$ cat config.mk
export PLATFORM = ihp-sg13g2
export DESIGN_NAME = div_16bit_pipe
export DESIGN_NICKNAME = d
export VERILOG_FILES = /design/src/rtl/div_pkg.sv /design/src/rtl/div_16bit.sv /design/src/rtl/div_16bit_pipe.sv
export SDC_FILE = /design/constraint.sdc
export NUM_CORES = 1
export LEC_CHECK = 0
export BUFFER_PORTS_ARGS = -buffer_cell sg13g2_buf_2
export CELL_PAD_IN_SITES_DETAIL_PLACEMENT = 1
export CELL_PAD_IN_SITES_GLOBAL_PLACEMENT = 1
export CORE_AREA = 18 18 268 271
export DETAILED_ROUTE_END_ITERATION = 10
export DIE_AREA = 0 0 286 289
export PLACE_DENSITY = 0.88
export SETUP_SLACK_MARGIN = 0.15
export SKIP_CTS_REPAIR_TIMING = 1
export SLEW_MARGIN = 20
export SYNTH_ARGS = -nofsm -noshare
export SYNTH_HDL_FRONTEND = slang
export SYNTH_SLANG_ARGS = --single-unit
export TNS_END_PERCENT = 100
$ cat constraint.sdc
create_clock -name clk -period 12 [get_ports clk]
set_input_delay 0.6 -clock clk [delete_from_list [all_inputs] [get_ports clk]]
set_output_delay 0.6 -clock clk [all_outputs]
set_load 0.05 [all_outputs]
$ cat src/rtl/div_pkg.sv
// Shared widths and the result payload carried by the second pipeline stage
// of the 16/8 unsigned divider.
package div_pkg;
  localparam int DIVIDEND_W   = 16;
  localparam int DIVISOR_W    = 8;
  localparam int PIPE_LATENCY = 2;

  typedef struct packed {
    logic [DIVIDEND_W-1:0] quot;
    logic [DIVIDEND_W-1:0] rem;
    logic                  dz;
  } s2_payload_t;
endpackage

$ cat src/rtl/div_16bit.sv
// Purely combinational 16-bit by 8-bit unsigned divider (restoring long
// division). A zero divisor yields quotient 0, remainder = dividend, dz = 1.
module div_16bit
  import div_pkg::*;
(
  input  logic [DIVIDEND_W-1:0] a_i,
  input  logic [DIVISOR_W-1:0]  b_i,
  output s2_payload_t           res_o
);

  // One extra bit so the shifted partial remainder cannot overflow before the compare.
  logic [DIVISOR_W:0]    part_v;
  logic [DIVIDEND_W-1:0] quot_v;

  always_comb begin
    part_v = '0;
    quot_v = '0;
    for (int i = DIVIDEND_W - 1; i >= 0; i--) begin
      part_v = {part_v[DIVISOR_W-1:0], a_i[i]};
      if (part_v >= {1'b0, b_i}) begin
        part_v    = part_v - {1'b0, b_i};
        quot_v[i] = 1'b1;
      end
    end
  end

  always_comb begin
    res_o = '0;
    if (b_i == '0) begin
      res_o.quot = '0;
      res_o.rem  = a_i;
      res_o.dz   = 1'b1;
    end else begin
      res_o.quot = quot_v;
      res_o.rem  = {{(DIVIDEND_W-DIVISOR_W){1'b0}}, part_v[DIVISOR_W-1:0]};
      res_o.dz   = 1'b0;
    end
  end

endmodule

$ cat src/rtl/div_16bit_pipe.sv
// Two-stage valid/ready wrapper around div_16bit: S1 holds operands, S2 holds
// the registered result, plus completion and divide-by-zero counters.
module div_16bit_pipe
  import div_pkg::*;
#(
  parameter int CNT_W = 16
) (
  input  logic                  clk,
  input  logic                  rst_n,
  input  logic                  in_valid,
  output logic                  in_ready,
  input  logic [DIVIDEND_W-1:0] in_a,
  input  logic [DIVISOR_W-1:0]  in_b,
  output logic                  out_valid,
  input  logic                  out_ready,
  output logic [DIVIDEND_W-1:0] out_result,
  output logic [DIVIDEND_W-1:0] out_odd,
  output logic                  out_div_by_zero,
  output logic [CNT_W-1:0]      done_cnt,
  output logic [CNT_W-1:0]      dz_cnt,
  output logic                  busy
);

  // Handshake: a transfer happens on a rising edge where valid && ready.
  // Ready never depends on the matching valid, so producer and consumer
  // may wait on each other without forming a combinational loop.

  // vld_q[0] is S1 valid, vld_q[PIPE_LATENCY-1] is S2 valid.
  logic [PIPE_LATENCY-1:0] vld_q, vld_d;
  logic [DIVIDEND_W-1:0]   a_q, a_d;
  logic [DIVISOR_W-1:0]    b_q, b_d;
  s2_payload_t             s2_q, s2_d, div_res;
  logic [CNT_W-1:0]        done_cnt_q, done_cnt_d;
  logic [CNT_W-1:0]        dz_cnt_q, dz_cnt_d;

  logic s1_valid, s2_valid, s2_load, in_fire, out_fire;

  div_16bit u_div (
    .a_i   (a_q),
    .b_i   (b_q),
    .res_o (div_res)
  );

  assign s1_valid = vld_q[0];
  assign s2_valid = vld_q[PIPE_LATENCY-1];
  assign s2_load  = s1_valid && (!s2_valid || out_ready);
  assign in_ready = !s1_valid || s2_load;
  assign in_fire  = in_valid && in_ready;
  assign out_fire = s2_valid && out_ready;

  always_comb begin
    vld_d      = vld_q;
    a_d        = a_q;
    b_d        = b_q;
    s2_d       = s2_q;
    done_cnt_d = done_cnt_q;
    dz_cnt_d   = dz_cnt_q;

    // S1 refills in the same edge it drains into S2.
    if (in_fire) begin
      vld_d[0] = 1'b1;
      a_d      = in_a;
      b_d      = in_b;
    end else if (s2_load) begin
      vld_d[0] = 1'b0;
    end

    // A load replaces S2 even while its old result is leaving: no bubble.
    if (s2_load) begin
      vld_d[PIPE_LATENCY-1] = 1'b1;
      s2_d                  = div_res;
    end else if (out_fire) begin
      vld_d[PIPE_LATENCY-1] = 1'b0;
    end

    if (out_fire) begin
      done_cnt_d = done_cnt_q + 1'b1;
      if (s2_q.dz && (dz_cnt_q != {CNT_W{1'b1}})) begin
        dz_cnt_d = dz_cnt_q + 1'b1;
      end
    end
  end

  always_ff @(posedge clk or negedge rst_n) begin
    if (!rst_n) begin
      vld_q      <= '0;
      a_q        <= '0;
      b_q        <= '0;
      s2_q       <= '0;
      done_cnt_q <= '0;
      dz_cnt_q   <= '0;
    end else begin
      vld_q      <= vld_d;
      a_q        <= a_d;
      b_q        <= b_d;
      s2_q       <= s2_d;
      done_cnt_q <= done_cnt_d;
      dz_cnt_q   <= dz_cnt_d;
    end
  end

  assign out_valid       = s2_valid;
  assign out_result      = s2_q.quot;
  assign out_odd         = s2_q.rem;
  assign out_div_by_zero = s2_q.dz;
  assign done_cnt        = done_cnt_q;
  assign dz_cnt          = dz_cnt_q;
  assign busy            = |vld_q;

endmodule

Word-level counts from Yosys, hierarchy flattened
Index checks and enable logic that the tools add are counted.
W data, S select, Z words.

storage, ports and cells
  flip-flop bits (word level) = 91

operators by class
  $add $sub $neg = 18
  $lt $le $gt $ge = 16
  eq/ne operators = 1
  muxes and demuxes = 37
  reduce and logical (&&, ||, !) cells = 13

operators with widths
  kind                     number
  $ge A9 B8 Y1             15
  $mux W8                  16
  $sub A8 B8 Y8            15
  $mux W33                 1
  $add A16 B1 Y16 const B  2
  $mux W1                  20
  $ne A16 B16 Y1 const B   1
  $ge A1 B8 Y1             1
  $logic_not A8 Y1         1
  $sub A1 B8 Y8            1
  $logic_and A1 B1 Y1      4
  $reduce_bool A2 Y1       2
  $logic_not A1 Y1         2
  $logic_or A1 B1 Y1       2
  $reduce_and A2 Y1        1
  $reduce_or A2 Y1         1

Longest topological paths before layout
Gate-level depths: netlist of run 1.

  word-level depth = 33
  depth in mapped cells = 114

By module
A second synthesis of run 1 with hierarchy kept.

unflattened totals
  cells, all modules = 1,963
  area total of the unflattened synthesis = 24,351.6 um2

by module, submodules not included
  module          times used  cells an instance  area each (um2)  seq. area each (um2)
  div_16bit       1           1,700              17,660.1         0.0
  div_16bit_pipe  1           263                6,691.5          4,458.0

Worst setup path after synthesis of run 1
OpenSTA, ideal clock, no wires.

  path type = register to register
  start = reg b_q[7]
  end = reg s2_q (netlist bit out_odd[1])
  setup time = 121 ps
  arrival = 12,123 ps
  slack = -244 ps
  cell stages (with the launch flop) = 106
  cell sequence = dfrbpq_1 -> buf_8 -> nor4_2 -> buf_8 -> nand2_2 -> or4_1 -> buf_4 -> a221oi_1 -> o21ai_1 -> and3_1 -> buf_4 -> o21ai_1 -> a22oi_1 -> xnor2_1 -> a221oi_1 -> buf_4 -> or4_1 -> and4_1 -> [... 70 more ...] -> nor4_2 -> a22oi_1 -> o21ai_1 -> buf_8 -> nand4_1 -> a21o_1 -> buf_4 -> nor3_2 -> nor3_2 -> a221oi_1 -> a221oi_1 -> a221oi_1 -> o21ai_1 -> buf_4 -> and3_1 -> nor4_2 -> xnor2_1 -> mux2_1

between the ends
  cells in the longest elaborated chain, start to end = 33

RTL lines
  item                                           RTL line                          text
  start: declaration                             div_16bit_pipe.sv:31              logic [DIVISOR_W-1:0] b_q, b_d;
  start signal: assignment                       div_16bit_pipe.sv:88              b_q <= '0;
  start signal: assignment                       div_16bit_pipe.sv:95              b_q <= b_d;
  $sub A1 B8 Y8 or $ge A1 B8 Y1 (tied branches)  div_16bit.sv:21, div_16bit.sv:20
  $mux W8                                        div_16bit.sv:20                   if (part_v >= {1'b0, b_i}) begin
  $ge A9 B8 Y1 or $sub A8 B8 Y8 (tied branches)  div_16bit.sv:20, div_16bit.sv:21
  $mux W8                                        div_16bit.sv:20
  $sub A8 B8 Y8 or $ge A9 B8 Y1 (tied branches)  div_16bit.sv:21, div_16bit.sv:20
  $mux W8                                        div_16bit.sv:20
  $sub A8 B8 Y8 or $ge A9 B8 Y1 (tied branches)  div_16bit.sv:21, div_16bit.sv:20
  $mux W8                                        div_16bit.sv:20
  [... 17 more ...]                              -
  $mux W8                                        div_16bit.sv:20
  $sub A8 B8 Y8 or $ge A9 B8 Y1 (tied branches)  div_16bit.sv:21, div_16bit.sv:20
  $mux W8                                        div_16bit.sv:20
  $ge A9 B8 Y1 or $sub A8 B8 Y8 (tied branches)  div_16bit.sv:20, div_16bit.sv:21
  $mux W8                                        div_16bit.sv:20
  $sub A8 B8 Y8 or $ge A9 B8 Y1 (tied branches)  div_16bit.sv:21, div_16bit.sv:20
  $mux W8                                        div_16bit.sv:20
  $mux W33 (*)                                   div_16bit.sv:29                   if (b_i == '0) begin
  end signal: assignment                         div_16bit_pipe.sv:89              s2_q <= '0;
  end signal: assignment                         div_16bit_pipe.sv:96              s2_q <= s2_d;
  end: declaration                               div_16bit_pipe.sv:32              s2_payload_t s2_q, s2_d, div_res;

Mark *: on every way between the ends. The rest lies on a longest branch, timed or not.
A chain may end at the register's enable or synchronous reset.

Worst setup path after layout of run 1
  start = reg a_q[15]
  end = reg s2_q (netlist bit out_result[0])

between the ends
  cells in the longest elaborated chain, start to end = 33

RTL lines
  item                                           RTL line                          text
  start: declaration                             div_16bit_pipe.sv:30              logic [DIVIDEND_W-1:0] a_q, a_d;
  start signal: assignment                       div_16bit_pipe.sv:87              a_q <= '0;
  start signal: assignment                       div_16bit_pipe.sv:94              a_q <= a_d;
  $sub A1 B8 Y8 or $ge A1 B8 Y1 (tied branches)  div_16bit.sv:21, div_16bit.sv:20
  $mux W8 (*)                                    div_16bit.sv:20
  $sub A8 B8 Y8 or $ge A9 B8 Y1 (tied branches)  div_16bit.sv:21, div_16bit.sv:20
  $mux W8 (*)                                    div_16bit.sv:20
  $sub A8 B8 Y8 or $ge A9 B8 Y1 (tied branches)  div_16bit.sv:21, div_16bit.sv:20
  $mux W8 (*)                                    div_16bit.sv:20
  $sub A8 B8 Y8 or $ge A9 B8 Y1 (tied branches)  div_16bit.sv:21, div_16bit.sv:20
  $mux W8 (*)                                    div_16bit.sv:20
  [... 17 more ...]                              -
  $mux W8 (*)                                    div_16bit.sv:20
  $sub A8 B8 Y8 or $ge A9 B8 Y1 (tied branches)  div_16bit.sv:21, div_16bit.sv:20
  $mux W8 (*)                                    div_16bit.sv:20
  $sub A8 B8 Y8 or $ge A9 B8 Y1 (tied branches)  div_16bit.sv:21, div_16bit.sv:20
  $mux W8 (*)                                    div_16bit.sv:20
  $ge A9 B8 Y1 (*)                               div_16bit.sv:20
  $mux W1 (*)                                    div_16bit.sv:20
  $mux W33 (*)                                   div_16bit.sv:29

Marks and branches as above.

==> summary.md, run 1 <==
| Metric | Value |
|---|---|
| Status | complete, but fails checks |
| Failing checks | fanout limit, setup timing |
| H-Tree Depth | 4 |
| Number of antenna diodes | 0 |
| Worst Setup End Kind | flop |
| Hold WS | 0.291 ns |
| TritonCTS Buffers | 17 |
| Post-Syn Nets | 2288 |
| Final period util | 127% |
| Tapcells | 0 |
| Fin. Hold Viols | 0 |
| Vias in the first global route | 19300 |
| Skew-Pair Late Insertion Delay | 0.32 ns |
| Post-Place Setup Slack | -1.62 ns |
| Worst path slowest cell | nor4_1 |
| Clock slew seen by the registers of the worst setup and hold paths | 0.04 ns |
| Largest net degree at the start of global routing | 17 |
| Starting density of the core | 44.7% |
| WP data required | 12.10 ns |
| Maxcap violations | 0 |
| Vias per cell | 8.23 |
| YS warnings | 1 |
| Min Tclk post-route | 15.26 ns |
| HPWL after detailed placement | 74700 um |
| Critical Path AT | 15.36 ns |
| Router iterations before antenna repair | 6 |
| Syn avg cell area | 12.3 sq um |
| Core region area | 0.0623 sq mm |
| Antenna violations before repair | 0 |
| Slew headroom | 72.9% |
| # nets final | 2865 |
| # IOs | 96 |
| Synth cell types | 39 |
| Final core occ | 51.2% |
| FMAX | 65.5 MHz |
| Max-fanout violation count | 1 |
| Max incr delay on CP | 0.28 ns |
| Tot GR Track Use | 15.2% |
| Crit Path Class | reg2reg |
| Clock Tree Buf Depth | 2 |
| Grt total ovfl | 0 |
| Share of cells above drive strength 1 | 14.6% |
| Clk sinks | 91 |
| Setup Skew | 0.0152 ns |
| Post-detailed-route wirelength per cell | 42.7 um |
| RD Place Congestion | 0.553 |
| Synthesized area | 0.0279 sq mm |
| Commonest register cell after synthesis | dfrbpq_1 |
| Area Overhead vs Synth | 14.3% |
| Cell repeated most along the worst path | buf_1 |
| Crit path buf inv count | 31 |
| Num rows | 66 |
| Die height | 289 um |
| Fin worst setup slack | -3.26 ns |
| Setup crit start kind | flop |
| Post-synthesis sequential area ratio | 16.0% |
| Vias | 23400 |
| 1st-iter DRT viols | 3046 |
| Top Family by Delay on Critical Path | simple AND/OR/NAND/NOR gates |
| Port Buffers | 95 |
| CP Max Fanout | 8 |
| Slew Viols, Final | 0 |
| Final WL | 121000 um |
| Yosys reg bits | 91 |
| Die width | 286 um |
| RSZ-0062 raised after global routing | yes |
| Synth Instances | 2260 |
| Die area | 0.0827 sq mm |
| DR DRC count | 0 |
| Post-DRT Antenna Nets | 0 |
| Root Buffer | buf_8 |
| Final setup violating endpoints | 11 |
| Worst Hold Class | reg2reg |
| Worst Tran Pin Value | 0.679 ns |
| First-pass GRT wire length | 147000 um |
| CTS tree | done |
-- stage by stage --
stage | instance area [sq um] | TNS, ns | std cells
finish | 31900 | -30.52 | 2840
global route | 31900 | -35.93 | 2840
CTS | 29800 | -20.90 | 2644
detailed placement | 29000 | -14.09 | 2622
global placement | 29000 | -3.54 | 2622
floorplan | 27900 | -0.110 | 2260
-- cell usage in the layout (no fill, tap or decap), drive strengths merged --
master,instances
buf,902
nand2,256
nor2,200
o21ai,166
a21oi,129
xnor2,117
nand3,108
dfrbpq,91
nor3,86
a221oi,85
inv,75
mux2,66
a22oi,65
and2,64
nor4,64
a21o,63
nand4,58
and4,43
nand2b,38
and3,30
or4,29
or2,29
nand3b,21
or3,21
xor2,18
nor2b,16
-- cell type report --
| cell class | count | area (sq um) |
|---|---|---|
| fill | 4896 | 30400 |
| multi-input combinational | 1772 | 19200 |
| timing repair buffer | 885 | 7040 |
| sequential | 91 | 4470 |
| clock buffer | 17 | 749 |
| inverter | 70 | 396 |
| clock inverter | 5 | 27.2 |
-- cells in the mapped netlist (2+ instances only) --
cell	n	area share, %
a21o_1	61	2.8
a21o_2	2	0.10
a21oi_1	110	3.6
a21oi_2	19	0.99
a221oi_1	85	4.4
a22oi_1	65	2.5
and2_1	63	2.1
and3_1	26	1.2
and3_2	4	0.18
and4_1	43	2.2
buf_1	95	2.5
buf_2	66	2.1
buf_4	106	5.5
buf_8	60	5.1
dfrbpq_1	91	16
inv_1	63	1.2
inv_2	7	0.18
mux2_1	66	4.3
nand2_1	247	6.4
nand2_2	9	0.35
nand2b_1	38	1.2
nand3_1	108	3.5
nand3b_1	21	0.96
nand4_1	58	2.3
nor2_1	191	5.0
nor2_2	9	0.35
nor2b_1	16	0.52
nor3_1	69	2.2
nor3_2	17	1.0
nor4_1	45	1.8
nor4_2	19	1.5
o21ai_1	166	5.4
or2_1	29	0.94
or3_1	20	0.91
or4_1	29	1.5
xnor2_1	117	6.1
xor2_1	18	0.94
-- final timing paths --
path | startpoint | end | slack [ns] | cells after the start
worst max register to register | a_q[15] | out_result[0] | -3.26 | 101
worst max-delay path | a_q[15] | out_result[0] | -3.26 | 101
worst min register to register | done_cnt[15] | done_cnt[15] | 0.29 | 1
min in group asynchronous | rst_n | dz_cnt[12] | 0.46 | 1
worst min-delay path | done_cnt[15] | done_cnt[15] | 0.29 | 1
max in group asynchronous | rst_n | a_q[10] | 9.81 | 7
-- per-layer routing --
| layer | up-vias | routed length [um] | global-route usage, % |
|---|---|---|---|
| Metal1 | 9165 | - | - |
| Metal2 | 11000 | 49900 | 38.7 |
| Metal3 | 3091 | 41200 | 19.6 |
| Metal4 | 140 | 29500 | 4.72 |
| Metal5 | - | 588 | 0 |
-- kinds of logic after synthesis --
family | synth area share (%)
buffers and inverters | 16.6
and+or+nand+nor | 36.2
DFF | 16.0
xor gates and xnor gates | 7.03
muxes | 4.30
AOI/OAI and AO/OA | 19.8
-- state kept, by name, summed over array words and instances, names as in the netlist --
signal and flops:
a_q 16, done_cnt 16, dz_cnt 16, out_odd 16, out_result 16, b_q 8, vld_q 2, out_div_by_zero 1
Power of run 1 is left out: the tool's default activity adds up to more than one toggle a clock period on the data nets, which glitch-free logic cannot reach.
==> run 2: changes to the inputs <==
--- a/config.mk
+++ b/config.mk
@@ -11,9 +11,10 @@
 export CORE_AREA = 18 18 268 271
 export DETAILED_ROUTE_END_ITERATION = 10
 export DIE_AREA = 0 0 286 289
-export PLACE_DENSITY = 0.88
+export PLACE_DENSITY_LB_ADDON = 0.08
 export SETUP_SLACK_MARGIN = 0.15
 export SKIP_CTS_REPAIR_TIMING = 1
+export SKIP_LAST_GASP = 1
 export SLEW_MARGIN = 20
 export SYNTH_ARGS = -nofsm -noshare
 export SYNTH_HDL_FRONTEND = slang
==> run 2 against run 1 <==
The flow still finishes with violations (fanout limit, setup timing). Routed wire length down 26%. Flip-flop and latch count unchanged. Maximum frequency increased by 12%. Worst hold slack got worse by 0.0055 ns. Critical endpoint is now out_odd[1]. Count of clock-buffer cells in the layout unchanged. Via count down 16%.
==> summary.md, run 2 (synthesis gave the netlist of run 1 again) <==
| Metric | Value |
|---|---|
| CTS tree | done |
| Max-fanout violation count | 1 (unchanged) |
| Most common cell after layout, fill and taps aside | buf_1 |
| CP Max Fanout | 7 (-1) |
| 1st-iter DRT viols | 1259 (-59%) |
| Area Overhead vs Synth | 20.0% |
| Number of antenna diodes | 0 (unchanged) |
| Most used routing layer | Metal2 |
| Root Buffer | buf_8 |
| Final WL | 89200 um (-26%) |
| Worst Setup End Kind | flop |
| Critical Path AT | 13.81 ns (-1.55 ns) |
| Post-detailed-route wirelength per cell | 29.2 um (-32%) |
| Worst path slowest cell | a221oi_1 |
| Final period util | 114% (-14 points) |
| Vias per cell | 6.45 (-22%) |
| Die width | 286 um (unchanged) |
| Largest net degree at the start of global routing | 17 (unchanged) |
| Antenna violations before repair | 0 (unchanged) |
| Skew-Pair Late Insertion Delay | 0.30 ns (-0.02 ns) |
| TritonCTS Buffers | 17 (unchanged) |
| Post-DRT Antenna Nets | 0 (unchanged) |
| Tot GR Track Use | 13.3% (-1.9 points) |
| Worst Tran Pin Value | 0.406 ns (-0.273 ns) |
| Die area | 0.0827 sq mm (unchanged) |
| Slew headroom | 83.8% (+11 points) |
| Num rows | 66 (unchanged) |
| GR Layer Usage Metal3 | 21.0% (+1.3 points) |
| Crit Path Class | reg2reg |
| DR DRC count | 0 (unchanged) |
| Status | complete, but fails checks |
| Maxcap violations | 0 (unchanged) |
| GR Util Metal2 | 32.8% (-5.9 points) |
| Final setup violating endpoints | 10 (-1) |
| Fin. Hold Viols | 0 (unchanged) |
| Port Buffers | 95 (unchanged) |
| H-Tree Depth | 4 (unchanged) |
| Tapcells | 0 (unchanged) |
| GR Util Metal4 | 0.650% (-4.1 points) |
| RSZ-0062 raised after global routing | yes |
| WP data required | 12.18 ns (+0.08 ns) |
| First-pass GRT wire length | 132000 um (-10%) |
| Setup Skew | 0.00583 ns (-0.00934 ns) |
| Placed cell areas | 0.0310 sq mm (+6.9%) |
| Fin worst setup slack | -1.63 ns (+1.63 ns) |
| Clock slew seen by the registers of the worst setup and hold paths | 0.03 ns (about the same) |
| Router iterations before antenna repair | 5 (-1) |
| FMAX | 73.4 MHz (+12%) |
| Slew Viols, Final | 0 (unchanged) |
| # nets final | 3078 (+7.4%) |
| Starting density of the core | 44.7% (unchanged) |
| Vias | 19700 (-16%) |
| Grt total ovfl | 0 (unchanged) |
| RD Place Congestion | 0.532 (-3.7%) |
| Share of cells above drive strength 1 | 13.5% (-1.1 points) |
| # IOs | 96 (unchanged) |
| Commonest cells after routing, fill and taps aside | buf_1 (868), nand2_1 (241), buf_2 (208), nor2_1 (176), o21ai_1 (166) |
| Max incr delay on CP | 0.31 ns (+0.03 ns) |
| Failing checks | fanout limit, setup timing |
| Core region area | 0.0623 sq mm (unchanged) |
| HPWL after detailed placement | 72700 um (-2.7%) |
| Finished Cell Area | 0.0334 sq mm (+4.9%) |
| Clock Tree Buf Depth | 2 (unchanged) |
| Cell repeated most along the worst path | buf_1 |
| Min Tclk post-route | 13.63 ns (-1.63 ns) |
| Clk sinks | 91 (unchanged) |
| Vias in the first global route | 19300 (-0.026%) |
| Setup crit start kind | flop |
| Worst Hold Class | reg2reg |
| Die height | 289 um (unchanged) |
## run 2: cell types whose count changed in the layout (fill, tap and decap cells not counted), moves of 3 or more
cell     previous run  this run
and3_1             22        25
and3_2              8         5
and4_1             40        37
and4_2              3         6
buf_1             660       868
buf_2             205       208
buf_4               9         6
buf_8              12        17
nor2_1            180       176
nor2_2             20        24
nor2b_1            10        13
nor2b_2             6         3
## run 2: cell type report
type,count,area (sq um)
Clock buffer,17,749
Clock inverter,5,27.2
Fill cell,4930,28800
Inverter,70,394
Multi-Input combinational cell,1772,19100
Sequential cell,91,4470
Timing Repair Buffer,1098,8650
## run 2: routing by layer
| metal | share of wire (%) | vias up | routed length, um |
|---|---|---|---|
| Metal1 | - | 9590 | - |
| Metal4 | 5.6 | 7 | 5020 |
| Metal2 | 52 | 9366 | 46300 |
| Metal3 | 42 | 720 | 37900 |
| Metal5 | 0.040 | - | 36 |
## run 2: final timing paths
check | from | to | slack, ns | depth (start not counted)
setup reg to reg | b_q[7] | out_odd[1] | -1.63 | 101
hold / removal | done_cnt[15] | done_cnt[15] | 0.29 | 1
hold reg to reg | done_cnt[15] | done_cnt[15] | 0.29 | 1
max in group asynchronous | rst_n | out_result[10] | 10.53 | 5
setup / recovery | b_q[7] | out_odd[1] | -1.63 | 101
min in group asynchronous | rst_n | out_odd[2] | 0.52 | 1
## run 2: stage by stage
stage / worst slack, ns / instances / util (%) / setup TNS [ns] / hold slack, ns
after floorplan: -0.110 / 2260 / - / -0.110 / 0.283
after global placement: -0.972 / 2880 / 49.7 / -8.19 / 0.274
after detailed placement: -1.35 / 2880 / 49.7 / -11.73 / 0.279
after CTS: -1.45 / 2902 / 51.0 / -12.54 / 0.287
after global routing: -2.45 / 3053 / 53.7 / -21.74 / 0.296
final: -1.63 / 3053 / 53.7 / -13.71 / 0.285
## run 2: worst max-delay path: cells and delay by family (launching register included)
kind / cells / cell delay [ns]
AND/OR/NAND/NOR: 35 / 4.85
multiplexers: 2 / 0.34
flip-flops: 1 / 0.20
AO/OA/AOI/OAI: 31 / 4.52
XOR/XNOR: 4 / 0.58
buffers and inverters: 29 / 3.00
Power of run 2 is left out for the same reason.
==> run 3: changes to the inputs <==
--- a/config.mk
+++ b/config.mk
@@ -8,9 +8,9 @@
 export BUFFER_PORTS_ARGS = -buffer_cell sg13g2_buf_2
 export CELL_PAD_IN_SITES_DETAIL_PLACEMENT = 1
 export CELL_PAD_IN_SITES_GLOBAL_PLACEMENT = 1
-export CORE_AREA = 18 18 268 271
+export CORE_AREA = 18 18 230 317
 export DETAILED_ROUTE_END_ITERATION = 10
-export DIE_AREA = 0 0 286 289
+export DIE_AREA = 0 0 248 335
 export PLACE_DENSITY_LB_ADDON = 0.08
 export SETUP_SLACK_MARGIN = 0.15
 export SKIP_CTS_REPAIR_TIMING = 1
==> run 3 against run 2 <==
The run still ends with fanout limit, setup timing unresolved. Utilization decreased by 0.27 points. Non-clock buffer count decreased by 26. Critical endpoint unchanged. Worst hold slack got worse by 0.0058 ns.
==> summary.md, run 3 (synthesis gave the netlist of run 1 again) <==
| Metric | Value |
|---|---|
| Critical Path AT | 13.29 ns (-0.52 ns) |
| 1st-iter DRT viols | 1768 (+40%) |
| Clock Tree Buf Depth | 2 (unchanged) |
| Min Tclk post-route | 13.20 ns (-0.434 ns) |
| HPWL after detailed placement | 74900 um (+3.0%) |
| WP data required | 12.10 ns (-0.08 ns) |
| Share of cells above drive strength 1 | 13.5% (-0.016 points) |
| FMAX | 75.8 MHz (+3.3%) |
| Final WL | 91600 um (+2.7%) |
| Post-detailed-route wirelength per cell | 30.3 um (+3.6%) |
| Vias in the first global route | 18600 (-3.4%) |
| Largest net degree at the start of global routing | 17 (unchanged) |
| Worst Hold Class | reg2reg |
| Maxcap violations | 0 (unchanged) |
| Max-fanout violation count | 1 (unchanged) |
| Post-DRT Antenna Nets | 0 (unchanged) |
| Grt total ovfl | 0 (unchanged) |
| Tapcells | 0 (unchanged) |
| Fin. Hold Viols | 0 (unchanged) |
| Worst path slowest cell | or4_1 |
| Max incr delay on CP | 0.32 ns (about the same) |
| Worst Setup End Kind | flop |
| Top Family by Delay on Critical Path | simple AND/OR/NAND/NOR gates |
| Skew-Pair Late Insertion Delay | 0.22 ns (-0.08 ns) |
| Crit path buf inv count | 24 (-17%) |
| Port Buffers | 95 (unchanged) |
| Antenna violations before repair | 0 (unchanged) |
| GR Util Metal4 | 1.84% (+1.2 points) |
| GR Util Metal2 | 38.1% (+5.3 points) |
| Die width | 248 um (-13%) |
| Core region area | 0.0624 sq mm (+0.23%) |
| Crit Path Class | reg2reg |
| GR Layer Usage Metal3 | 17.4% (-3.5 points) |
| Number of antenna diodes | 0 (unchanged) |
| Most used routing layer | Metal2 |
| Status | complete, but fails checks |
| Vias | 20200 (+2.5%) |
| Router iterations before antenna repair | 5 (unchanged) |
| Clk sinks | 91 (unchanged) |
| Clock slew seen by the registers of the worst setup and hold paths | 0.02 ns (about the same) |
| Die area | 0.0831 sq mm (+0.52%) |
| Final setup violating endpoints | 9 (-1) |
| CP Max Fanout | 8 (+1) |
| Setup Skew | 0.0106 ns (+0.00472 ns) |
| Root Buffer | buf_16 |
| Worst Tran Pin Value | 0.512 ns (+0.106 ns) |
| # nets final | 3052 (-0.84%) |
| Num rows | 78 (+18%) |
| Fin worst setup slack | -1.20 ns (+0.434 ns) |
| First-pass GRT wire length | 134000 um (+1.6%) |
| Area Overhead vs Synth | 19.7% |
| Starting density of the core | 44.6% (-0.10 points) |
| H-Tree Depth | 4 (unchanged) |
| # IOs | 96 (unchanged) |
| Final period util | 110% (-3.6 points) |
| TritonCTS Buffers | 17 (unchanged) |
| CTS tree | done |
| Vias per cell | 6.67 (+3.4%) |
| Die height | 335 um (+16%) |
| Slew Viols, Final | 0 (unchanged) |
| DR DRC count | 0 (unchanged) |
| Most common cell after layout, fill and taps aside | buf_1 |
| RSZ-0062 raised after global routing | yes |
| Post-Place Setup Slack | -1.31 ns (+0.0425 ns) |
| Setup crit start kind | flop |
| Commonest cells after routing, fill and taps aside | buf_1 (840), nand2_1 (243), buf_2 (200), nor2_1 (184), o21ai_1 (166) |
| Tot GR Track Use | 13.7% (+0.41 points) |
| Failing checks | fanout limit, setup timing |
| RD Place Congestion | 0.599 (+12%) |
| Slew headroom | 79.6% (-4.2 points) |
[run 3: changes by cell type in the layout (fill, tap and decap cells not counted), sizes merged]
cell  change
buf      -26
[run 3: stage by stage]
stage	utilization [%]	hold slack (ns)	TNS (ns)	cells	cell area [sq um]
4_1_cts	50.8	0.280	-11.72	2881	31700
3_3_place_gp	49.5	0.273	-5.51	2859	30900
5_1_grt	53.4	0.298	-19.14	3027	33300
3_5_place_dp	49.5	0.278	-11.12	2859	30900
2_1_floorplan	-	0.283	-0.110	2260	27900
6_report	53.4	0.279	-10.30	3027	33300
[run 3: final timing paths]
path,start,to,slack [ns],depth (start not counted)
min in group asynchronous,rst_n,out_odd[2],0.79,2
hold reg to reg,done_cnt[15],done_cnt[15],0.28,1
setup reg to reg,b_q[6],out_odd[1],-1.20,96
max in group asynchronous,rst_n,b_q[7],9.84,8
setup / recovery,b_q[6],out_odd[1],-1.20,96
hold / removal,done_cnt[15],done_cnt[15],0.28,1
[run 3: final cells by class]
class                      instances  area (sq um)
inverter                          70           394
fill                            4965         29100
clock inverter                     5          27.2
sequential                        91          4470
clock buffer                      17           771
multi-input combinational       1772         19200
timing repair buffer            1072          8530
[run 3: per-layer routing]
metal / part of all wire, % / wire length (um)
Metal2: 54 / 49600
Metal3: 36 / 32900
Metal4: 10 / 9120
Metal5: 0.052 / 48
Power of run 3 is left out for the same reason.
